This run uses the ASAP7 PDK with modified .lib files. The gates' delay, capacitance and power values were changed, so the results differ from those of the original ASAP7. The other PDK files (.lef, .gds, wire RC) are unchanged.

[config.mk]
export PLATFORM = asap7
export DESIGN_NAME = io_port_unit
export DESIGN_NICKNAME = d
export VERILOG_FILES = /design/src/rtl/io_port_pkg.sv /design/src/rtl/port_fifo.sv /design/src/rtl/io_port_unit.sv
export SDC_FILE = /design/constraint.sdc
export NUM_CORES = 1
export LEC_CHECK = 0
export BUFFER_PORTS_ARGS = -buffer_cell BUFx2_ASAP7_75t_R
export CAP_MARGIN = 10
export CORE_MARGIN = 2
export CORE_UTILIZATION = 25
export CORNER = WC
export CTS_BUF_LIST = BUFx2_ASAP7_75t_R
export DETAILED_ROUTE_END_ITERATION = 10
export HOLD_SLACK_MARGIN = 5.0
export PLACE_DENSITY = 0.51
export SYNTH_ARGS = -nofsm -noshare
export SYNTH_HDL_FRONTEND = slang
export SYNTH_SLANG_ARGS = --single-unit
export WC_NLDM_LIB_FILES = /design/modified/asap7sc7p5t_AO_RVT_SS_nldm_211120.lib /design/modified/asap7sc7p5t_INVBUF_RVT_SS_nldm_220122.lib /design/modified/asap7sc7p5t_OA_RVT_SS_nldm_211120.lib /design/modified/asap7sc7p5t_SIMPLE_RVT_SS_nldm_211120.lib /design/modified/asap7sc7p5t_SEQ_RVT_SS_nldm_220123.lib
[constraint.sdc]
# times in ps, capacitances in fF
create_clock -name clk -period 430 [get_ports clk]
set_input_delay 64.5 -clock clk [delete_from_list [all_inputs] [get_ports clk]]
set_output_delay 64.5 -clock clk [all_outputs]
set_load 0.5 [all_outputs]
[src/rtl/io_port_pkg.sv]
// rtl/io_port_pkg.sv - shared status-word layout for the external-port controller
package io_port_pkg;

    localparam int STAT_TXFULL  = 0;
    localparam int STAT_RXEMPTY = 1;
    localparam int STAT_OVF     = 2;
    localparam int STAT_UNF     = 3;
    localparam int STAT_IRQEN   = 4;
    localparam int STAT_W       = 5;

    // Field order gives bit 4 down to bit 0, matching the STAT_* indices above.
    typedef struct packed {
        logic irq_en;
        logic unf;
        logic ovf;
        logic rx_empty;
        logic tx_full;
    } status_t;

endpackage

[src/rtl/port_fifo.sv]
// rtl/port_fifo.sv - synchronous FIFO with combinational head, used for each TX and RX channel
module port_fifo #(
    parameter int DATA_W = 16,
    parameter int DEPTH  = 4
) (
    input  logic                   clk,
    input  logic                   r,
    input  logic                   push,
    input  logic                   pop,
    input  logic [DATA_W-1:0]      din,
    output logic [DATA_W-1:0]      dout,
    output logic                   full,
    output logic                   empty,
    output logic [$clog2(DEPTH):0] count
);

    localparam int AW = $clog2(DEPTH);

    logic [DATA_W-1:0] r_mem [DEPTH];
    logic [AW-1:0]     r_wr_ptr;
    logic [AW-1:0]     r_rd_ptr;
    logic [AW:0]       r_count;
    logic              w_push;
    logic              w_pop;

    assign empty = (r_count == '0);
    assign full  = (r_count == (AW+1)'(DEPTH));
    assign count = r_count;
    assign dout  = r_mem[r_rd_ptr];

    // At full a simultaneous pop lets the push land in the slot being vacated.
    assign w_pop  = pop & ~empty;
    assign w_push = push & (~full | w_pop);

    always_ff @(posedge clk or negedge r) begin
        if (!r) begin
            r_wr_ptr <= '0;
            r_rd_ptr <= '0;
            r_count  <= '0;
        end else begin
            if (w_push) r_wr_ptr <= r_wr_ptr + AW'(1);
            if (w_pop)  r_rd_ptr <= r_rd_ptr + AW'(1);
            if (w_push && !w_pop)      r_count <= r_count + (AW+1)'(1);
            else if (w_pop && !w_push) r_count <= r_count - (AW+1)'(1);
        end
    end

    always_ff @(posedge clk) begin
        if (w_push) r_mem[r_wr_ptr] <= din;
    end

endmodule

[src/rtl/io_port_unit.sv]
// rtl/io_port_unit.sv - CPU-side register decode over NUM_PORTS buffered TX/RX device channels
module io_port_unit
    import io_port_pkg::*;
#(
    parameter int  DATA_W     = 16,
    parameter int  NUM_PORTS  = 4,
    parameter int  FIFO_DEPTH = 4,
    localparam int PSEL_W     = (NUM_PORTS > 1) ? $clog2(NUM_PORTS) : 1
) (
    input  logic                        clk,
    input  logic                        r,
    input  logic [PSEL_W-1:0]           port_sel,
    input  logic                        wr,
    input  logic                        rd,
    input  logic                        stat,
    input  logic [DATA_W-1:0]           wdata,
    output logic [DATA_W-1:0]           rdata,
    output logic                        rdata_valid,
    output logic [NUM_PORTS*DATA_W-1:0] tx_data,
    output logic [NUM_PORTS-1:0]        tx_valid,
    input  logic [NUM_PORTS-1:0]        tx_ready,
    input  logic [NUM_PORTS*DATA_W-1:0] rx_data,
    input  logic [NUM_PORTS-1:0]        rx_valid,
    output logic [NUM_PORTS-1:0]        rx_ready,
    output logic                        irq
);

    localparam int CW = $clog2(FIFO_DEPTH) + 1;

    logic [NUM_PORTS-1:0] w_sel_oh;
    logic                 w_sel_ok;
    logic                 w_dwr;
    logic                 w_drd;
    logic                 w_cwr;
    logic                 w_srd;

    logic [NUM_PORTS-1:0] w_tx_push, w_tx_pop, w_tx_full, w_tx_empty;
    logic [NUM_PORTS-1:0] w_rx_push, w_rx_pop, w_rx_full, w_rx_empty;
    logic [DATA_W-1:0]    w_tx_dout [NUM_PORTS];
    logic [DATA_W-1:0]    w_rx_dout [NUM_PORTS];
    logic [CW-1:0]        w_tx_cnt_unused [NUM_PORTS];
    logic [CW-1:0]        w_rx_cnt_unused [NUM_PORTS];

    logic [NUM_PORTS-1:0] r_ovf;
    logic [NUM_PORTS-1:0] r_unf;
    logic [NUM_PORTS-1:0] r_irq_en;
    logic [DATA_W-1:0]    r_rdata;
    logic                 r_rdata_valid;
    logic                 r_irq;

    status_t              w_stat;
    logic [DATA_W-1:0]    w_stat_word;
    logic [DATA_W-1:0]    w_rx_head;
    logic                 w_sel_rx_empty;

    // Out-of-range selects decode to no port, so writes vanish and reads see zero.
    always_comb begin
        w_sel_oh = '0;
        for (int p = 0; p < NUM_PORTS; p++) begin
            w_sel_oh[p] = (port_sel == PSEL_W'(p));
        end
    end

    assign w_sel_ok = |w_sel_oh;
    assign w_dwr    = wr & ~stat;
    assign w_drd    = rd & ~stat;
    assign w_cwr    = wr & stat;
    assign w_srd    = rd & stat;

    for (genvar p = 0; p < NUM_PORTS; p++) begin : g_port
        assign w_tx_push[p] = w_dwr & w_sel_oh[p] & ~w_tx_full[p];
        assign w_tx_pop[p]  = ~w_tx_empty[p] & tx_ready[p];
        assign w_rx_push[p] = rx_valid[p] & ~w_rx_full[p];
        assign w_rx_pop[p]  = w_drd & w_sel_oh[p] & ~w_rx_empty[p];

        assign tx_data[p*DATA_W +: DATA_W] = w_tx_dout[p];
        assign tx_valid[p] = ~w_tx_empty[p];
        assign rx_ready[p] = ~w_rx_full[p];

        port_fifo #(.DATA_W(DATA_W), .DEPTH(FIFO_DEPTH)) u_tx_fifo (
            .clk   (clk),
            .r     (r),
            .push  (w_tx_push[p]),
            .pop   (w_tx_pop[p]),
            .din   (wdata),
            .dout  (w_tx_dout[p]),
            .full  (w_tx_full[p]),
            .empty (w_tx_empty[p]),
            .count (w_tx_cnt_unused[p])
        );

        port_fifo #(.DATA_W(DATA_W), .DEPTH(FIFO_DEPTH)) u_rx_fifo (
            .clk   (clk),
            .r     (r),
            .push  (w_rx_push[p]),
            .pop   (w_rx_pop[p]),
            .din   (rx_data[p*DATA_W +: DATA_W]),
            .dout  (w_rx_dout[p]),
            .full  (w_rx_full[p]),
            .empty (w_rx_empty[p]),
            .count (w_rx_cnt_unused[p])
        );
    end

    always_comb begin
        w_stat         = '0;
        w_rx_head      = '0;
        w_sel_rx_empty = 1'b1;
        for (int p = 0; p < NUM_PORTS; p++) begin
            if (w_sel_oh[p]) begin
                w_stat.irq_en   = r_irq_en[p];
                w_stat.unf      = r_unf[p];
                w_stat.ovf      = r_ovf[p];
                w_stat.rx_empty = w_rx_empty[p];
                w_stat.tx_full  = w_tx_full[p];
                w_rx_head       = w_rx_dout[p];
                w_sel_rx_empty  = w_rx_empty[p];
            end
        end
        w_stat_word            = '0;
        w_stat_word[STAT_W-1:0] = w_stat;
    end

    // Sets come after the status-read clear so a same-cycle event is not lost.
    always_ff @(posedge clk or negedge r) begin
        if (!r) begin
            r_ovf    <= '0;
            r_unf    <= '0;
            r_irq_en <= '0;
        end else begin
            for (int p = 0; p < NUM_PORTS; p++) begin
                if (w_srd && w_sel_oh[p]) begin
                    r_ovf[p] <= 1'b0;
                    r_unf[p] <= 1'b0;
                end
                if (w_dwr && w_sel_oh[p] && w_tx_full[p])  r_ovf[p] <= 1'b1;
                if (w_drd && w_sel_oh[p] && w_rx_empty[p]) r_unf[p] <= 1'b1;
                if (w_cwr && w_sel_oh[p])                  r_irq_en[p] <= wdata[0];
            end
        end
    end

    always_ff @(posedge clk or negedge r) begin
        if (!r) begin
            r_rdata       <= '0;
            r_rdata_valid <= 1'b0;
            r_irq         <= 1'b0;
        end else begin
            r_rdata_valid <= rd;
            if (rd) begin
                if (!w_sel_ok)           r_rdata <= '0;
                else if (stat)           r_rdata <= w_stat_word;
                else if (w_sel_rx_empty) r_rdata <= '0;
                else                     r_rdata <= w_rx_head;
            end
            r_irq <= |(~w_rx_empty & r_irq_en);
        end
    end

    assign rdata       = r_rdata;
    assign rdata_valid = r_rdata_valid;
    assign irq         = r_irq;

endmodule

[asap7_excerpts/config.mk]
# From asap7/config.mk (excerpt)
# A value set with ?= is a default, which the design's own settings replace.
export DONT_USE_CELLS          = *x1p*_ASAP7* *xp*_ASAP7*
export DONT_USE_CELLS          += SDF* ICG*
export IO_PLACER_H             ?= M4
export IO_PLACER_V             ?= M5
export PLACE_DENSITY ?= 0.60
export MIN_ROUTING_LAYER       ?= M2
export MIN_CLK_ROUTING_LAYER   ?= M4
export MAX_ROUTING_LAYER       ?= M7
[asap7_excerpts/tech.lef]
# From asap7/lef/asap7_tech_1x_201209.lef (excerpt)
LAYER M2
  TYPE ROUTING ;
  DIRECTION HORIZONTAL ;
  WIDTH 0.018 ;
  PITCH 0.045 0.036 ;
END M2
LAYER M3
  TYPE ROUTING ;
  DIRECTION VERTICAL ;
  PITCH 0.036 ;
  WIDTH 0.018 ;
END M3
LAYER M4
  TYPE ROUTING ;
  DIRECTION HORIZONTAL ;
  PITCH 0.048 ;
  WIDTH 0.024 ;
END M4
LAYER M5
  TYPE ROUTING ;
  DIRECTION VERTICAL ;
  PITCH 0.048 ;
  WIDTH 0.024 ;
END M5
LAYER M6
  TYPE ROUTING ;
  DIRECTION HORIZONTAL ;
  PITCH 0.064 ;
  WIDTH 0.032 ;
END M6
LAYER M7
  TYPE ROUTING ;
  DIRECTION VERTICAL ;
  PITCH 0.064 ;
  WIDTH 0.032 ;
  TYPE ROUTING ;
  DIRECTION VERTICAL ;
END M7
# From asap7/lef/asap7sc7p5t_28_R_1x_220121a.lef (excerpt)
SITE asap7sc7p5t
  CLASS CORE ;
  SIZE 0.054 BY 0.270 ;
END asap7sc7p5t
[asap7_excerpts/setRC.tcl]
# From asap7/setRC.tcl (excerpt)
# kohm/um and fF/um, for estimates until the routed wires are extracted.
set_layer_rc -layer M2 -resistance 4.62311E-02 -capacitance 1.84542E-01
set_layer_rc -layer M3 -resistance 3.63251E-02 -capacitance 1.53955E-01
set_layer_rc -layer M4 -resistance 2.03083E-02 -capacitance 1.89434E-01
set_layer_rc -layer M5 -resistance 1.93005E-02 -capacitance 1.71593E-01
set_layer_rc -layer M6 -resistance 1.18619E-02 -capacitance 1.76146E-01
set_layer_rc -layer M7 -resistance 1.25311E-02 -capacitance 1.47030E-01
set_wire_rc -signal -resistance 3.23151E-02 -capacitance 1.73323E-01
set_wire_rc -clock -resistance 5.13971E-02 -capacitance 1.44549E-01
[asap7_excerpts/modified/cells.lib]
/* modified .lib (not the original values) */
/* Excerpt of the modified library that the flow read. Cells: for some kinds of gate, the type with
   the most total area after synthesis of run 1. It also covers part of the worst setup path after
   synthesis of run 1. Delay tables are given for some arcs of that path, cut to the rows and
   columns near its slews and loads. Of an arc's conditions, only those that set its delay on the
   path are kept. The other tables are samples, cut to their first index points. Units and nominal
   conditions, the same in each file, are given once. Other cells, attributes and tables are
   omitted. */
/* /design/modified/asap7sc7p5t_AO_RVT_SS_nldm_211120.lib (modified) */
library (asap7sc7p5t_AO_RVT_SS_nldm_211120) {
  delay_model : table_lookup;
  capacitive_load_unit (1,ff);
  leakage_power_unit : "1pW";
  time_unit : "1ps";
  voltage_unit : "1V";
  input_threshold_pct_fall : 50;
  input_threshold_pct_rise : 50;
  nom_voltage : 0.63;
  output_threshold_pct_fall : 50;
  output_threshold_pct_rise : 50;
  slew_lower_threshold_pct_fall : 10;
  slew_lower_threshold_pct_rise : 10;
  slew_upper_threshold_pct_fall : 90;
  slew_upper_threshold_pct_rise : 90;
  lu_table_template (delay_template_7x7_x1) {
    variable_1 : input_net_transition;
    variable_2 : total_output_net_capacitance;
  }
  power_lut_template (power_template_7x7_x1) {
    variable_1 : input_transition_time;
    variable_2 : total_output_net_capacitance;
  }
  cell (AO21x1_ASAP7_75t_R) {
    area : 0.08748;
    leakage_power () {
      value : 1962.55;
    }
    pin (Y) {
      direction : output;
      function : "(A1 * A2) + (B)";
      timing () {
        related_pin : "A2";
        timing_sense : positive_unate;
        timing_type : combinational;
        cell_fall (delay_template_7x7_x1) {
          index_1 ("20, 40");
          index_2 ("0.72, 1.44");
          values ( \
            "26.8151, 30.5666", \
            "31.5308, 35.2325" \
          );
        }
      }
      internal_power () {
        related_pin : "B";
        when : "(!A1 * !A2)";
        rise_power (power_template_7x7_x1) {
          index_1 ("5, 10");
          index_2 ("0.72, 1.44, 2.88");
          values ( \
            "0.0899985, 0.0929508, 0.0952071", \
            "0.0873915, 0.0904581, 0.0929276" \
          );
        }
      }
    }
    pin (A1) {
      direction : input;
      capacitance : 0.555666;
    }
    pin (A2) {
      direction : input;
      capacitance : 0.570512;
    }
    pin (B) {
      direction : input;
      capacitance : 0.571472;
    }
  }
}
/* /design/modified/asap7sc7p5t_INVBUF_RVT_SS_nldm_220122.lib (modified) */
library (asap7sc7p5t_INVBUF_RVT_SS_nldm_211120) {
  lu_table_template (delay_template_7x7_x1) {
    variable_1 : input_net_transition;
    variable_2 : total_output_net_capacitance;
  }
  cell (BUFx2_ASAP7_75t_R) {
    area : 0.0729;
    leakage_power () {
      value : 1489.86;
    }
    pin (Y) {
      direction : output;
      function : "A";
      timing () {
        related_pin : "A";
        timing_sense : positive_unate;
        timing_type : combinational;
        cell_fall (delay_template_7x7_x1) {
          index_1 ("10, 20, 40");
          index_2 ("5.76, 11.52, 23.04");
          values ( \
            "34.3459, 46.2165, 69.2551", \
            "37.3159, 49.2075, 72.27", \
            "43.0617, 54.83, 77.8387" \
          );
        }
      }
    }
    pin (A) {
      direction : input;
      capacitance : 0.501435;
    }
  }
  cell (INVx1_ASAP7_75t_R) {
    area : 0.04374;
    leakage_power () {
      value : 565.726;
    }
    pin (Y) {
      direction : output;
      function : "!A";
      timing () {
        related_pin : "A";
        timing_sense : negative_unate;
        timing_type : combinational;
        cell_rise (delay_template_7x7_x1) {
          index_1 ("5, 10");
          index_2 ("0.72, 1.44, 2.88");
          values ( \
            "6.16034, 9.06645, 14.8048", \
            "7.25741, 10.1836, 15.9285" \
          );
        }
      }
    }
    pin (A) {
      direction : input;
      capacitance : 0.677156;
    }
  }
}
/* /design/modified/asap7sc7p5t_OA_RVT_SS_nldm_211120.lib (modified) */
library (asap7sc7p5t_OA_RVT_SS_nldm_211120) {
  lu_table_template (delay_template_7x7_x1) {
    variable_1 : input_net_transition;
    variable_2 : total_output_net_capacitance;
  }
  cell (OA21x2_ASAP7_75t_R) {
    area : 0.10206;
    leakage_power () {
      value : 3019.77;
    }
    pin (Y) {
      direction : output;
      function : "(A1 * B) + (A2 * B)";
      timing () {
        related_pin : "A1";
        timing_sense : positive_unate;
        timing_type : combinational;
        cell_rise (delay_template_7x7_x1) {
          index_1 ("5, 10, 20");
          index_2 ("1.44, 2.88, 5.76");
          values ( \
            "29.8953, 35.6395, 45.6653", \
            "31.4111, 37.1632, 47.1923", \
            "34.8289, 40.5536, 50.5903" \
          );
        }
      }
    }
    pin (A1) {
      direction : input;
      capacitance : 0.661776;
    }
    pin (A2) {
      direction : input;
      capacitance : 0.700372;
    }
    pin (B) {
      direction : input;
      capacitance : 0.685774;
    }
  }
}
/* /design/modified/asap7sc7p5t_SIMPLE_RVT_SS_nldm_211120.lib (modified) */
library (asap7sc7p5t_SIMPLE_RVT_SS_nldm_211120) {
  lu_table_template (delay_template_7x7_x1) {
    variable_1 : input_net_transition;
    variable_2 : total_output_net_capacitance;
  }
  power_lut_template (power_template_7x7_x1) {
    variable_1 : input_transition_time;
    variable_2 : total_output_net_capacitance;
  }
  cell (AND3x1_ASAP7_75t_R) {
    area : 0.08748;
    leakage_power () {
      value : 1507.8;
    }
    pin (Y) {
      direction : output;
      function : "(A * B * C)";
      timing () {
        related_pin : "C";
        timing_sense : positive_unate;
        timing_type : combinational;
        cell_fall (delay_template_7x7_x1) {
          index_1 ("40, 80");
          index_2 ("1.44, 2.88");
          values ( \
            "29.781, 35.5551", \
            "36.9642, 42.9018" \
          );
        }
      }
    }
    pin (A) {
      direction : input;
      capacitance : 0.735215;
    }
    pin (B) {
      direction : input;
      capacitance : 0.684918;
    }
    pin (C) {
      direction : input;
      capacitance : 0.68386;
    }
  }
  cell (FAx1_ASAP7_75t_R) {
    area : 0.20412;
    leakage_power () {
      value : 3190.22;
    }
    pin (CON) {
      direction : output;
      function : "(!A * !B) + (!A * !CI) + (!B * !CI)";
      timing () {
        related_pin : "CI";
        timing_sense : negative_unate;
        timing_type : combinational;
        when : "(!A * B)";
        cell_rise (delay_template_7x7_x1) {
          index_1 ("5, 10, 20, 40");
          index_2 ("1.44, 2.88, 5.76");
          values ( \
            "29.8963, 44.7136, 74.1632", \
            "31.0614, 45.9118, 75.4688", \
            "33.2293, 48.1542, 77.6776", \
            "38.0324, 53.109, 82.5232" \
          );
        }
      }
    }
    pin (SN) {
      direction : output;
      function : "(A * B * !CI) + (A * !B * CI) + (!A * B * CI) + (!A * !B * !CI)";
    }
    pin (A) {
      direction : input;
      capacitance : 2.15222;
    }
    pin (B) {
      direction : input;
      capacitance : 2.35491;
    }
    pin (CI) {
      direction : input;
      capacitance : 1.78701;
    }
  }
  cell (NAND2x1_ASAP7_75t_R) {
    area : 0.08748;
    leakage_power () {
      value : 734.328;
    }
    pin (Y) {
      direction : output;
      function : "(!A) + (!B)";
      timing () {
        related_pin : "A";
        timing_sense : negative_unate;
        timing_type : combinational;
        cell_rise (delay_template_7x7_x1) {
          index_1 ("5, 10, 20");
          index_2 ("0.72, 1.44, 2.88");
          values ( \
            "12.077, 15.9064, 23.4039", \
            "13.4035, 17.2658, 24.7945", \
            "16.2578, 20.0966, 27.6255" \
          );
        }
      }
      internal_power () {
        related_pin : "B";
        rise_power (power_template_7x7_x1) {
          index_1 ("5, 10");
          index_2 ("0.72, 1.44, 2.88");
          values ( \
            "0.221413, 0.228338, 0.233376", \
            "0.212319, 0.220991, 0.226997" \
          );
        }
      }
    }
    pin (A) {
      direction : input;
      capacitance : 0.952646;
    }
    pin (B) {
      direction : input;
      capacitance : 0.952177;
    }
  }
  cell (NOR2x1_ASAP7_75t_R) {
    area : 0.08748;
    leakage_power () {
      value : 1041.45;
    }
    pin (Y) {
      direction : output;
      function : "(!A * !B)";
      timing () {
        related_pin : "A";
        timing_sense : negative_unate;
        timing_type : combinational;
        cell_fall (delay_template_7x7_x1) {
          index_1 ("40, 80, 160");
          index_2 ("0.72, 1.44, 2.88");
          values ( \
            "23.8953, 28.6283, 36.3198", \
            "32.9081, 39.2695, 49.6883", \
            "45.7716, 54.5488, 69.2033" \
          );
        }
      }
    }
    pin (A) {
      direction : input;
      capacitance : 1.27868;
    }
    pin (B) {
      direction : input;
      capacitance : 1.29969;
    }
  }
  cell (OR2x2_ASAP7_75t_R) {
    area : 0.08748;
    leakage_power () {
      value : 1443.64;
    }
    pin (Y) {
      direction : output;
      function : "(A) + (B)";
    }
    pin (A) {
      direction : input;
      capacitance : 0.586562;
    }
    pin (B) {
      direction : input;
      capacitance : 0.603658;
    }
  }
  cell (OR3x1_ASAP7_75t_R) {
    area : 0.08748;
    pin (Y) {
      direction : output;
      function : "(A) + (B) + (C)";
      timing () {
        related_pin : "B";
        timing_sense : positive_unate;
        timing_type : combinational;
        cell_fall (delay_template_7x7_x1) {
          index_1 ("20, 40, 80");
          index_2 ("0.72, 1.44");
          values ( \
            "50.1813, 56.2533", \
            "54.969, 61.057", \
            "63.2176, 69.5503" \
          );
        }
      }
    }
    pin (A) {
      direction : input;
      capacitance : 0.680982;
    }
    pin (B) {
      direction : input;
      capacitance : 0.63352;
    }
    pin (C) {
      direction : input;
      capacitance : 0.634166;
    }
  }
  cell (TIEHIx1_ASAP7_75t_R) {
    area : 0.04374;
    leakage_power () {
      value : 1.57993;
    }
    pin (H) {
      direction : output;
      function : "1";
    }
  }
  cell (XNOR2x2_ASAP7_75t_R) {
    area : 0.16038;
    leakage_power () {
      value : 3083.16;
    }
    pin (Y) {
      direction : output;
      function : "(A * B) + (!A * !B)";
      timing () {
        related_pin : "B";
        timing_sense : negative_unate;
        timing_type : combinational;
        when : "!A";
        cell_rise (delay_template_7x7_x1) {
          index_1 ("10, 20, 40");
          index_2 ("1.44, 2.88, 5.76");
          values ( \
            "48.2004, 53.9616, 64.5466", \
            "51.459, 57.2113, 67.8215", \
            "57.6458, 63.408, 74.1618" \
          );
        }
      }
    }
    pin (A) {
      direction : input;
      capacitance : 1.21796;
    }
    pin (B) {
      direction : input;
      capacitance : 1.15937;
    }
  }
}
/* /design/modified/asap7sc7p5t_SEQ_RVT_SS_nldm_220123.lib (modified) */
library (asap7sc7p5t_SEQ_RVT_SS_nldm_220123) {
  lu_table_template (delay_template_7x7) {
    variable_1 : input_net_transition;
    variable_2 : total_output_net_capacitance;
  }
  power_lut_template (passive_power_template_7x1) {
    variable_1 : input_transition_time;
  }
  cell (DFFASRHQNx1_ASAP7_75t_R) {
    area : 0.37908;
    pin (QN) {
      direction : output;
      function : "IQN";
      timing () {
        related_pin : "CLK";
        timing_sense : non_unate;
        timing_type : rising_edge;
        cell_fall (delay_template_7x7) {
          index_1 ("5, 10");
          index_2 ("2.88, 5.76, 11.52");
          values ( \
            "99.7382, 119.466, 150.826", \
            "101.52, 121.235, 152.628" \
          );
        }
      }
    }
    pin (CLK) {
      direction : input;
      capacitance : 0.412283;
    }
    pin (D) {
      direction : input;
      capacitance : 0.50142;
    }
    pin (RESETN) {
      direction : input;
      capacitance : 0.668824;
    }
    pin (SETN) {
      direction : input;
      capacitance : 0.975089;
    }
    ff (IQN,IQNN) {
      clear : "!SETN";
      clocked_on : "CLK";
      next_state : "!D";
      preset : "!RESETN";
    }
  }
  cell (DFFHQNx1_ASAP7_75t_R) {
    area : 0.2916;
    leakage_power () {
      value : 3274.17;
    }
    pin (QN) {
      direction : output;
      function : "IQN";
    }
    pin (CLK) {
      direction : input;
      capacitance : 0.424306;
      internal_power () {
        when : "(!D * !QN)";
        fall_power (passive_power_template_7x1) {
          index_1 ("5, 10");
          values ( \
            "0.564128, 0.561499" \
          );
        }
      }
    }
    pin (D) {
      direction : input;
      capacitance : 0.49849;
    }
    ff (IQN,IQNN) {
      clocked_on : "CLK";
      next_state : "!D";
    }
  }
}
Results with the modified .lib:
Yosys cells after proc, flatten, opt, wreduce, memory -nomap -nowiden
Memory sizes are Yosys's and may differ from the RTL's.
Cells that the tools add are included.
{"block": "op_classes", "n_reduce_logical": 83, "n_eq_ne": 11, "bitwise_logic": 71, "add_sub_neg": 32, "muxes": 59}
{"cell": "two-way mux 16 bit", "count": 7}
{"cell": "two-way mux 3 bit", "count": 16}
{"cell": "bitwise AND 1 bit", "count": 44}
{"cell": "logical AND 1 bit", "count": 40}
{"cell": "adder 2 x 1 -> 2 bit, second input constant", "count": 16}
{"cell": "two-way mux 1 bit", "count": 32}
{"cell": "nonzero test 2 bit", "count": 16}
{"cell": "adder 3 x 1 -> 3 bit, second input constant", "count": 8}
{"cell": "== test 3 bit, second input constant", "count": 8}
{"cell": "logical NOT 3 bit", "count": 8}
{"cell": "subtractor 3 x 1 -> 3 bit, second input constant", "count": 8}
{"cell": "two-way mux 5 bit", "count": 4}
{"cell": "inverter 1 bit", "count": 17}
{"cell": "logical NOT 1 bit", "count": 16}
{"cell": "bitwise OR 1 bit", "count": 8}
{"cell": "OR reduction 4 bit", "count": 2}
{"cell": "bitwise AND 4 bit", "count": 1}
{"cell": "== test 2 bit, second input constant", "count": 2}
{"cell": "inverter 4 bit", "count": 1}
{"cell": "== test 2 x 1 -> 1 bit, second input constant", "count": 1}
{"cell": "logical NOT 2 bit", "count": 1}
{"block": "word_totals", "ff_bits": 86, "ram_bits": 512, "memories": 8}
{"name": "g_port[0].u_rx_fifo.r_mem", "words": 4, "word_bits": 16, "rd": 1, "rd_ports_with_merged_regs": 0, "write_ports": 1, "line": "port_fifo.sv:19", "source": "logic [DATA_W-1:0] r_mem [DEPTH];"}
{"name": "g_port[0].u_tx_fifo.r_mem", "words": 4, "word_bits": 16, "rd": 1, "rd_ports_with_merged_regs": 0, "write_ports": 1, "line": "port_fifo.sv:19"}
{"name": "g_port[1].u_rx_fifo.r_mem", "words": 4, "word_bits": 16, "rd": 1, "rd_ports_with_merged_regs": 0, "write_ports": 1, "line": "port_fifo.sv:19"}
{"name": "g_port[1].u_tx_fifo.r_mem", "words": 4, "word_bits": 16, "rd": 1, "rd_ports_with_merged_regs": 0, "write_ports": 1, "line": "port_fifo.sv:19"}
{"name": "g_port[2].u_rx_fifo.r_mem", "words": 4, "word_bits": 16, "rd": 1, "rd_ports_with_merged_regs": 0, "write_ports": 1, "line": "port_fifo.sv:19"}
{"name": "g_port[2].u_tx_fifo.r_mem", "words": 4, "word_bits": 16, "rd": 1, "rd_ports_with_merged_regs": 0, "write_ports": 1, "line": "port_fifo.sv:19"}
{"name": "2 more memories"}

Longest topological paths before layout
Gate-level depths: netlist of run 1.
{"block": "logic_depth", "word_depth": 11, "mapped_depth": 11, "mapped_depth_nobuf": 9}

Hierarchy
Synthesis of run 1 repeated with hierarchy kept, for this count alone.
{"block": "hier_totals", "cells_unflattened": 3336, "hier_area_um2": 428.827}
{"module": "port_fifo (g_port[0].u_rx_fifo ...)", "area_each_um2": 49.178, "seq_area_each_um2": 21.316, "n_inst": 6, "cells_each": 378}
{"module": "port_fifo (g_port[2].u_rx_fifo)", "area_each_um2": 49.878, "seq_area_each_um2": 21.316, "n_inst": 1, "cells_each": 383}
{"module": "port_fifo (g_port[0].u_tx_fifo)", "area_each_um2": 49.164, "seq_area_each_um2": 21.316, "n_inst": 1, "cells_each": 378}
{"module": "io_port_unit", "area_each_um2": 34.715, "seq_area_each_um2": 11.372, "n_inst": 1, "cells_each": 307}

Worst setup path before layout of run 1
Ideal clock, no wire load.
{"block": "synth_timing", "path_type": "register to register", "from": "reg g_port[0].u_rx_fifo.r_count[1]", "to": "reg g_port[0].u_rx_fifo.r_count[2]", "stages_incl_launch_ff": 9, "setup_time_ps": 33.6, "n_path_buf": 1, "period_less_slack_ps": 453.1, "required_time_ps": 396.4, "arrival_ps": 419.6, "path_slack_ps": -23.1, "path_cell_list": "DFFASRHQNx1 -> AND3x1 -> OR3x1 -> BUFx2 -> AND2x2 -> FAx1 -> NOR2x1 -> AO21x1 -> XNOR2x2"}
{"block": "synth_via", "elab_chain_cells": 9, "word_cells_on_any_way": 18, "classes_between": "add/sub: 2; eq/ne: 1; mux: 2; bitwise: 7; reduce/logical: 6"}
{"item": "from (decl)", "line": "port_fifo.sv:22", "source": "logic [AW:0] r_count;"}
{"item": "from (signal assigned)", "line": "port_fifo.sv:43", "source": "if (w_push && !w_pop) r_count <= r_count + (AW+1)'(1);"}
{"item": "from (signal assigned)", "line": "port_fifo.sv:44", "source": "else if (w_pop && !w_push) r_count <= r_count - (AW+1)'(1);"}
{"item": "logical NOT 3 bit", "line": "port_fifo.sv:26", "source": "assign empty = (r_count == '0);"}
{"item": "inverter 1 bit", "line": "port_fifo.sv:32, io_port_unit.sv:74"}
{"item": "bitwise AND 1 bit", "line": "io_port_unit.sv:74", "source": "assign w_rx_pop[p] = w_drd & w_sel_oh[p] & ~w_rx_empty[p];"}
{"item": "bitwise AND 1 bit", "line": "port_fifo.sv:32", "source": "assign w_pop = pop & ~empty;"}
{"item": "bitwise OR 1 bit", "line": "port_fifo.sv:33", "source": "assign w_push = push & (~full | w_pop);"}
{"item": "bitwise AND 1 bit", "line": "port_fifo.sv:33"}
{"item": "logical NOT 1 bit", "line": "port_fifo.sv:44"}
{"item": "logical AND 1 bit", "line": "port_fifo.sv:44"}
{"item": "nonzero test 2 bit (no source line)"}
Several ways; a longest one is shown, not always the timed one. The select of a mux whose other input is x is not followed.
A chain may end at the register's enable or synchronous reset.

Worst setup path after layout of run 1
{"block": "layout_timing", "from": "reg g_port[2].u_tx_fifo.r_rd_ptr[0]", "to": "out tx_data[44]"}
{"block": "layout_via", "elab_chain_cells": 1}
{"item": "from (decl)", "line": "port_fifo.sv:21", "source": "logic [AW-1:0] r_rd_ptr;"}
{"item": "from (signal assigned)", "line": "port_fifo.sv:42", "source": "if (w_pop) r_rd_ptr <= r_rd_ptr + AW'(1);"}
{"item": "memory (4 x 16 bit)"}
{"item": "to (decl)", "line": "io_port_unit.sv:19", "source": "output logic [NUM_PORTS*DATA_W-1:0] tx_data,"}
No other way between the ends.

Cells and area after synthesis of run 1, for the excerpt's cell types
{"cell_type": "DFFHQNx1", "count": 512, "area_um2": 149.299}
{"cell_type": "NAND2x1", "count": 538, "area_um2": 47.064}
{"cell_type": "DFFASRHQNx1", "count": 86, "area_um2": 32.601}
{"cell_type": "AO21x1", "count": 360, "area_um2": 31.493}
{"cell_type": "OA21x2", "count": 265, "area_um2": 27.046}
{"cell_type": "NOR2x1", "count": 297, "area_um2": 25.982}
{"cell_type": "BUFx2", "count": 188, "area_um2": 13.705}
{"cell_type": "INVx1", "count": 204, "area_um2": 8.923}
{"cell_type": "XNOR2x2", "count": 41, "area_um2": 6.576}
{"cell_type": "OR2x2", "count": 59, "area_um2": 5.161}
{"cell_type": "AND3x1", "count": 49, "area_um2": 4.287}
{"cell_type": "OR3x1", "count": 40, "area_um2": 3.499}
{"cell_type": "FAx1", "count": 2, "area_um2": 0.408}
{"cell_type": "TIEHIx1", "count": 1, "area_um2": 0.044}
{"cell_type": "other types (26)", "count": 369, "area_um2": 43.201}
{"cell_type": "total", "count": 3011, "area_um2": 399.288}

Worst setup path after synthesis of run 1, arc by arc
Ideal clock, no wire load.
{"block": "synth_path_start", "path_type": "register to register", "launch_clk_at_ps": 0.0}
{"cell_type": "DFFASRHQNx1", "pins": "CLK to QN", "edges": "rise to fall", "input_slew_ps": 0.0, "load_cap_fF": 5.26, "arc_delay_ps": 114.2, "out_arrival_ps": 114.2}
{"cell_type": "AND3x1", "pins": "C to Y", "edges": "fall to fall", "input_slew_ps": 79.0, "load_cap_fF": 2.66, "arc_delay_ps": 41.8, "out_arrival_ps": 156.0}
{"cell_type": "OR3x1", "pins": "B to Y", "edges": "fall to fall", "input_slew_ps": 25.3, "load_cap_fF": 0.50, "arc_delay_ps": 49.6, "out_arrival_ps": 205.7}
{"cell_type": "BUFx2", "pins": "A to Y", "edges": "fall to fall", "input_slew_ps": 18.5, "load_cap_fF": 6.12, "arc_delay_ps": 37.6, "out_arrival_ps": 243.2}
{"cell_type": "AND2x2", "pins": "A to Y", "edges": "fall to fall", "input_slew_ps": 30.5, "load_cap_fF": 1.79, "arc_delay_ps": 31.2, "out_arrival_ps": 274.4}
{"cell_type": "FAx1", "pins": "CI to CON", "edges": "fall to rise", "input_slew_ps": 13.5, "load_cap_fF": 1.97, "arc_delay_ps": 37.3, "out_arrival_ps": 311.7}
{"cell_type": "NOR2x1", "pins": "A to Y", "edges": "rise to fall", "input_slew_ps": 77.0, "load_cap_fF": 0.57, "arc_delay_ps": 30.9, "out_arrival_ps": 342.7}
{"cell_type": "AO21x1", "pins": "A2 to Y", "edges": "fall to fall", "input_slew_ps": 29.0, "load_cap_fF": 1.04, "arc_delay_ps": 30.6, "out_arrival_ps": 373.3}
{"cell_type": "XNOR2x2", "pins": "B to Y", "edges": "fall to rise", "input_slew_ps": 15.6, "load_cap_fF": 0.50, "arc_delay_ps": 46.3, "out_arrival_ps": 419.6}
{"block": "synth_capture", "arrival_ps": 419.6, "required_time_ps": 396.4, "path_slack_ps": -23.1}

Results with the modified .lib:
==> impl_metrics.json, run 1 <==
{
  "place_ws_ps": -42.1,
  "hold_depth": 6,
  "startpoint_type": "flop",
  "diodes": 0,
  "synth_comb_area_leader": "simple AND/OR/NAND/NOR gates",
  "reg2reg_to": "g_port[2].u_tx_fifo.r_mem[3][5]$_DFFE_PP_",
  "final_nets": 4109,
  "grt-ovfl-total": 0,
  "ys_warn_count": 1,
  "rows": 147,
  "wl_mm": 10.3,
  "vias_per_cell": 6.65,
  "die_area_sq_mm": 0.00193,
  "use_m3_pct": 11.7,
  "yosys.area.top_type": "DFFHQNx1",
  "drive_above_1_share_pct": 45.2,
  "clkPwrFrac_pct": 10.1,
  "power.total_mw": 8.21,
  "yosys.cell_types.count": 40,
  "crit_required_ps": 366,
  "worstHoldEndpoint": "g_port[3].u_tx_fifo.r_rd_ptr[1]$_DFFE_PN0P_",
  "crit_arrival_ps": 450,
  "period_share_pct": 120,
  "synth_simple_gate_area_share_pct": 23.2,
  "syn2layout_area_growth_pct": 26.1,
  "hold_class": "in2reg",
  "synth_area_leaders": "DFFHQNx1, NAND2x1, DFFASRHQNx1",
  "swShare_pct": 30.8,
  "maxCapViolations": 0,
  "slew_viol_final": 0,
  "m4_wirelength_um": 732,
  "first_iter_violations": 574,
  "setup_slack_ps": -84.1,
  "grt_max_degree": 55,
  "setup_violations": 156,
  "synth_xor_area_share_pct": 2.01,
  "gp_congestion": 0.548,
  "peakVddDrop_mv": 3.85,
  "finalHoldViolations": 0,
  "p_leak_nw": 5480,
  "p_switching_mw": 2.53,
  "p_int_mw": 5.68,
  "slew_headroom_pct": 57.5,
  "clock_tree.root_cell": "BUFx2",
  "wl_per_cell_um": 2.31,
  "use_m4_pct": 1.83,
  "grtUsageTotal_pct": 6.11,
  "cts_tree": "built",
  "grt.busiest_layer": "M2",
  "yosysMostFrequentCell": "NAND2x1",
  "synth_compound_area_share_pct": 22.3,
  "clk_latency_ps": 167,
  "htreeDepth": 3,
  "firstDrtPassIters": 4,
  "core-area_sq_mm": 0.00158,
  "drc": 0,
  "die_h_um": 44.0,
  "hold-worst-slack_ps": 40.1,
  "r2r-start": "g_port[2].u_tx_fifo.count[1]$_DFFE_PN0P_",
  "min_from": "tx_ready[3]",
  "combPwrFrac_pct": 46.7,
  "period_minus_slack_ps": 514,
  "synthCells": 3011,
  "fmax_ghz": 1.95,
  "path_clk_slew_ps": 30,
  "synth.avg_cell_area_sq_um": 0.133,
  "crit_path_start": "g_port[2].u_tx_fifo.r_rd_ptr[0]$_DFFE_PN0P_",
  "grt.m2_usage_pct": 14.9,
  "rsz0062_at_grt": "yes",
  "max_slew.worst_pin.slew_ps": 136,
  "syn_area_sq_um": 399,
  "clock_path_buffers": 3,
  "start_util_pct": 25.2,
  "cts_sinks": 598,
  "io_buffers": 184,
  "fin_worst_skew_ps": 23.3,
  "wl_m3_mm": 4.73,
  "async_flop_share_pct": 14.4,
  "grt_pass1_vias": 26482,
  "wl_m2_mm": 4.56,
  "synth_fa_ha_area_share_pct": 0.102,
  "seqPwrFrac_pct": 43.2,
  "status": "finished, violations left",
  "ant_nets": 0,
  "ys_seq_elements": 598,
  "yosys_most_used_dff": "DFFHQNx1",
  "path_max_fanout": 6,
  "cts_buffers": 108,
  "num_vias": 29726,
  "synth_top_area_share_pct": 37.4,
  "die_w_um": 44.0,
  "r2r_setup_slack_ps": -43,
  "synthTopCellsByCount": "NAND2x1, DFFHQNx1, AO21x1",
  "cp-end-kind": "primary output",
  "violations": "setup timing",
  "grt_pass1_wl_mm": 15.1,
  "power_density_mw_per_mm2": 16300,
  "r2r_cells": 9,
  "place_hpwl_mm": 6.79,
  "path_class": "reg2out",
  "synth_seq_area_share_pct": 45.6,
  "ios": 185
}
==> registers in the layout (all words and copies together) (netlist names), 12 cells and up <==
name,cells
g_port.u_rx_fifo.r_mem,256
g_port.u_tx_fifo.r_mem,256
g_port.u_tx_fifo.count,12
rdata,16
g_port.u_rx_fifo.count,12
==> per-layer routing <==
layer	part of all wire (%)	up-vias
M1	-	11883
M2	44	16498
M3	46	1114
M4	7.1	231
M5	2.8	0
M6	0	0
M7	0	-
==> metrics by stage <==
| stage | instance area [sq um] | util (%) | std cells | TNS [ps] |
|---|---|---|---|---|
| 2_1_floorplan | 403 | - | 3096 | -6.70 |
| 3_3_place_gp | 428 | 27.0 | 3613 | -4407 |
| 3_5_place_dp | 428 | 27.0 | 3613 | -4748 |
| 4_1_cts | 486 | 30.7 | 4320 | -6262 |
| 5_1_grt | 503 | 31.8 | 4467 | -11695 |
| 6_report | 503 | 31.8 | 4467 | -6835 |
==> power by group through the flow <==
stage | sequential [mW] | clock, mW | combinational [mW]
2_1_floorplan | 3.57 | 0 | 2.79
3_3_place_gp | 3.61 | 0 | 3.35
3_5_place_dp | 3.60 | 0 | 3.36
4_1_cts | 3.54 | 0.848 | 3.75
5_1_grt | 3.58 | 0.904 | 4.03
6_report | 3.54 | 0.829 | 3.84
==> layout make-up <==
| type | instances | area, sq um |
|---|---|---|
| clock inverters | 34 | 1.69 |
| well taps | 368 | 10.7 |
| fillers | 7584 | 1080 |
| inverters | 208 | 9.36 |
| tie cells | 86 | 3.76 |
| multi-input cells | 1969 | 193 |
| flip-flops and latches | 598 | 182 |
| clock buffers | 163 | 11.9 |
| repair buffers | 1040 | 90.9 |
| repair inverters | 1 | 0.0583 |
==> logic make-up after synthesis <==
group / Yosys count
compound gates: 871
xor+xnor: 50
fa+ha+maj: 2
buf+inv: 443
flops: 598
other cells: 1
simple gates: 1046
==> placed cells by master, fill, tap and decap left out, types with 6 or more instances in the layout <==
cell type,instances
BUFx2,953
OR4x1,25
XOR2x2,9
DFFASRHQNx1,86
AO33x2,39
AO21x1,360
AND2x2,21
OR3x2,6
NAND2x1,496
NAND2x2,46
XNOR2x2,41
TIEHIx1,86
OA21x2,265
NOR2x1,295
INVx2,20
OA211x2,115
BUFx4f,6
BUFx6f,76
AND3x1,43
DFFHQNx1,512
AO22x1,10
OAI21x1,60
BUFx12f,31
INVx1,218
BUFx3,121
BUFx10,7
OR2x2,59
OR3x1,37
==> timing repair <==
action                                  CTS  global route
pin swaps                                34            33
endpoints found under the setup margin   80           190
endpoints found under the hold margin   648           366
gates cloned                             13            16
setup buffers                            57            51
hold buffers                            442            82
==> worst max-delay path by stage <==
stage	slack, ps	end
after global placement	-43	g_port[1].u_rx_fifo.count[1]$_DFFE_PN0P_
final	-84	tx_data[44]
after CTS	-111	tx_data[34]
after floorplan	-7	g_port[0].u_rx_fifo.count[2]$_DFFE_PN0P_
after detailed placement	-42	g_port[1].u_rx_fifo.count[1]$_DFFE_PN0P_
after global routing	-138	tx_data[34]
==> critical path: stages (launching register included) <==
cell         delay (ps)
DFFASRHQNx1          80
BUFx3                33
BUFx6f               25
BUFx12f              22
NAND2x2               9
OA211x2              57
AO21x1               34
BUFx3                24
No activity file was read; power rests on OpenSTA's default activity.
==> inputs of run 2 (changes only) <==
- ABC_AREA: default -> 1
Results with the modified .lib:
==> run 2 against run 1 <==
  * The run still ends with setup timing unresolved
  * Cell area up 3.6%
  * Register-to-register slack gained 58 ps
  * Worst hold slack lost 7.3 ps
  * Wire length is 11% higher
  * Die area is 7.6% higher
  * Critical path depth decreased by 2
  * Sequential power about the same
  * Critical path type unchanged
  * Largest power group unchanged
==> impl_metrics.json, run 2 <==
{
  "grt_pass1_wl_mm": 16.9,
  "clock_path_buffers": 3,
  "synthTopCellsByCount": "NAND2x1, DFFHQNx1, AO21x1",
  "critPathBufInv": 2,
  "wl_m3_mm": 5.38,
  "finalNonFillerCells": 4782,
  "syn2layout_area_growth_pct": 20.5,
  "hold-worst-slack_ps": 32.8,
  "place_hpwl_mm": 7.68,
  "slew_viol_final": 0,
  "final_nets": 4416,
  "ios": 185,
  "final_common_cell": "BUFx2",
  "die_w_um": 45.6,
  "fin_worst_skew_ps": 20.6,
  "die_area_sq_mm": 0.00208,
  "die_h_um": 45.6,
  "firstDrtPassIters": 4,
  "period_share_pct": 112,
  "period_minus_slack_ps": 480,
  "path_max_fanout": 14,
  "m4_wirelength_um": 828,
  "rows": 153,
  "violations": "setup timing",
  "ys_warn_count": 1,
  "slowest_delay_ps": 101,
  "crit_arrival_ps": 415,
  "core-area_sq_mm": 0.00172,
  "wl_per_cell_um": 2.38,
  "clk_latency_ps": 164,
  "ys_seq_elements": 598,
  "cts_sinks": 598,
  "worstPathCellList": "BUFx5 -> AO21x1 -> AOI21x1 -> AO21x1 -> BUFx2",
  "clock_tree.root_cell": "BUFx2",
  "grtUsageTotal_pct": 6.39,
  "diodes": 0,
  "startpoint_type": "flop",
  "setup_violations": 64,
  "peakVddDrop_mv": 4.80,
  "hold_class": "in2reg",
  "yosys.cell_types.count": 36,
  "synth_area_leaders": "DFFHQNx1, AOI21x1, NAND2x1",
  "rsz0062_at_grt": "yes",
  "path_clk_slew_ps": 34,
  "power_density_mw_per_mm2": 16100,
  "first_iter_violations": 550,
  "yosys.area.top_type": "DFFHQNx1",
  "maxCapViolations": 0,
  "synth_top_area_share_pct": 34.5,
  "yosys_most_used_dff": "DFFHQNx1",
  "final_core_util_pct": 30.4,
  "yosysMostFrequentCell": "NAND2x1",
  "io_buffers": 184,
  "synth_seq_area_share_pct": 42.0,
  "wl_m2_mm": 4.95,
  "synthCells": 3392,
  "wl_mm": 11.4,
  "synth.avg_cell_area_sq_um": 0.128,
  "fmax_ghz": 2.08,
  "drive_above_1_share_pct": 31.5,
  "synth_simple_gate_area_share_pct": 22.5,
  "vias_per_cell": 6.69,
  "power.total_mw": 8.38,
  "ant_nets": 0,
  "final_cell_mix": "BUFx2, NAND2x1, DFFHQNx1",
  "async_flop_share_pct": 14.4,
  "grt_max_degree": 46,
  "htreeDepth": 3,
  "cp_top_family": "flip-flops",
  "crit_required_ps": 366,
  "max_slew.worst_pin.slew_ps": 215,
  "dp_cells": 3948,
  "synth_fa_ha_area_share_pct": 0.0944,
  "cp-end-kind": "primary output",
  "synth_comb_area_leader": "compound AO/OA/AOI/OAI gates",
  "grt_pass1_vias": 28593,
  "slew_headroom_pct": 32.8,
  "synth_compound_area_share_pct": 25.4,
  "start_util_pct": 25.2,
  "num_vias": 32014,
  "setup_slack_ps": -49.7,
  "worst_path_max_delay_cell": "DFFASRHQNx1",
  "path_class": "reg2out",
  "cts_buffers": 106,
  "cts_tree": "built",
  "p_leak_nw": 5380,
  "drc": 0,
  "crit_top_cell": "AO21x1",
  "syn_area_sq_um": 433,
  "grt-ovfl-total": 0,
  "status": "finished, violations left",
  "synth_xor_area_share_pct": 1.42,
  "finalHoldViolations": 0,
  "gp_congestion": 0.552
}
==> run 2: metrics by stage <==
| step | setup WS, ps | instance area, sq um | TNS (ps) |
|---|---|---|---|
| after detailed placement | 3.71 | 455 | 0 |
| after CTS | -76.1 | 516 | -4201 |
| after global placement | 5.39 | 455 | 0 |
| final | -49.7 | 521 | -2707 |
| after floorplan | 12.8 | 436 | 0 |
| after global routing | -100 | 521 | -5875 |
==> run 2: metal layers <==
layer	track usage, %	share of wire [%]
M3	12.6	47
M4	1.76	7.3
M6	0	0
M7	0	0
M5	1.03	2.1
M2	15.7	43
==> run 2: worst paths after layout <==
path	slack, ps	cells after the start	end	start
min in group asynchronous	49	8	r_unf[0]$_DFFE_PN0P_	r
hold / removal	33	8	g_port[3].u_tx_fifo.count[1]$_DFFE_PN0P_	tx_ready[3]
max in group asynchronous	270	9	g_port[2].u_rx_fifo.count[0]$_DFFE_PN0P_	r
setup / recovery	-50	5	tx_data[33]	g_port[2].u_tx_fifo.r_rd_ptr[1]$_DFFE_PN0P_
hold reg to reg	71	1	g_port[1].u_tx_fifo.r_mem[0][15]$_DFFE_PP_	g_port[1].u_tx_fifo.r_mem[0][15]$_DFFE_PP_
setup reg to reg	14	9	g_port[2].u_tx_fifo.r_mem[0][4]$_DFFE_PP_	g_port[2].u_tx_fifo.count[0]$_DFFE_PN0P_
==> run 2: power breakdown <==
part	internal, mW	switching (mW)	leakage, nW
Clock	0.353	0.473	135
Combinational	2.06	1.98	3360
Sequential	3.06	0.467	1880
Total	5.46	2.92	5380
==> run 2: final cells by class <==
type                    instances  area [sq um]
inverters                     396          17.8
repair buffers                964          79.1
fillers                      8193          1190
flip-flops and latches        598           182
tie cells                      86          3.76
multi-input cells            2165           214
clock inverters                19          1.02
well taps                     383          11.2
clock buffers                 169          12.3
repair inverters                2         0.117
==> run 2: cells by family (layout without fill, tap and decap cells) <==
logic type / Yosys count / count (layout)
xor gates and xnor gates: 38 / 38
and+or+nand+nor: 1072 / 1072
DFF: 598 / 598
buffers and inverters: 628 / 1550
other: 1 / 86
AOI/OAI and AO/OA: 1053 / 1053
adders and majority gates: 2 / 2
==> run 2: worst min-delay path, delay by kind of cell <==
| kind | cells | cell delay (ps) |
|---|---|---|
| compound gates | 1 | 9 |
| buf+inv | 4 | 85 |
| simple gates | 3 | 55 |
==> run 2: timing repair <==
item,4_1_cts,5_1_grt
setup endpoints to repair,70,74
pin swaps,8,14
hold buffers,544,45
setup buffers,29,18
endpoints found under the hold margin,665,126
cloned,11,2
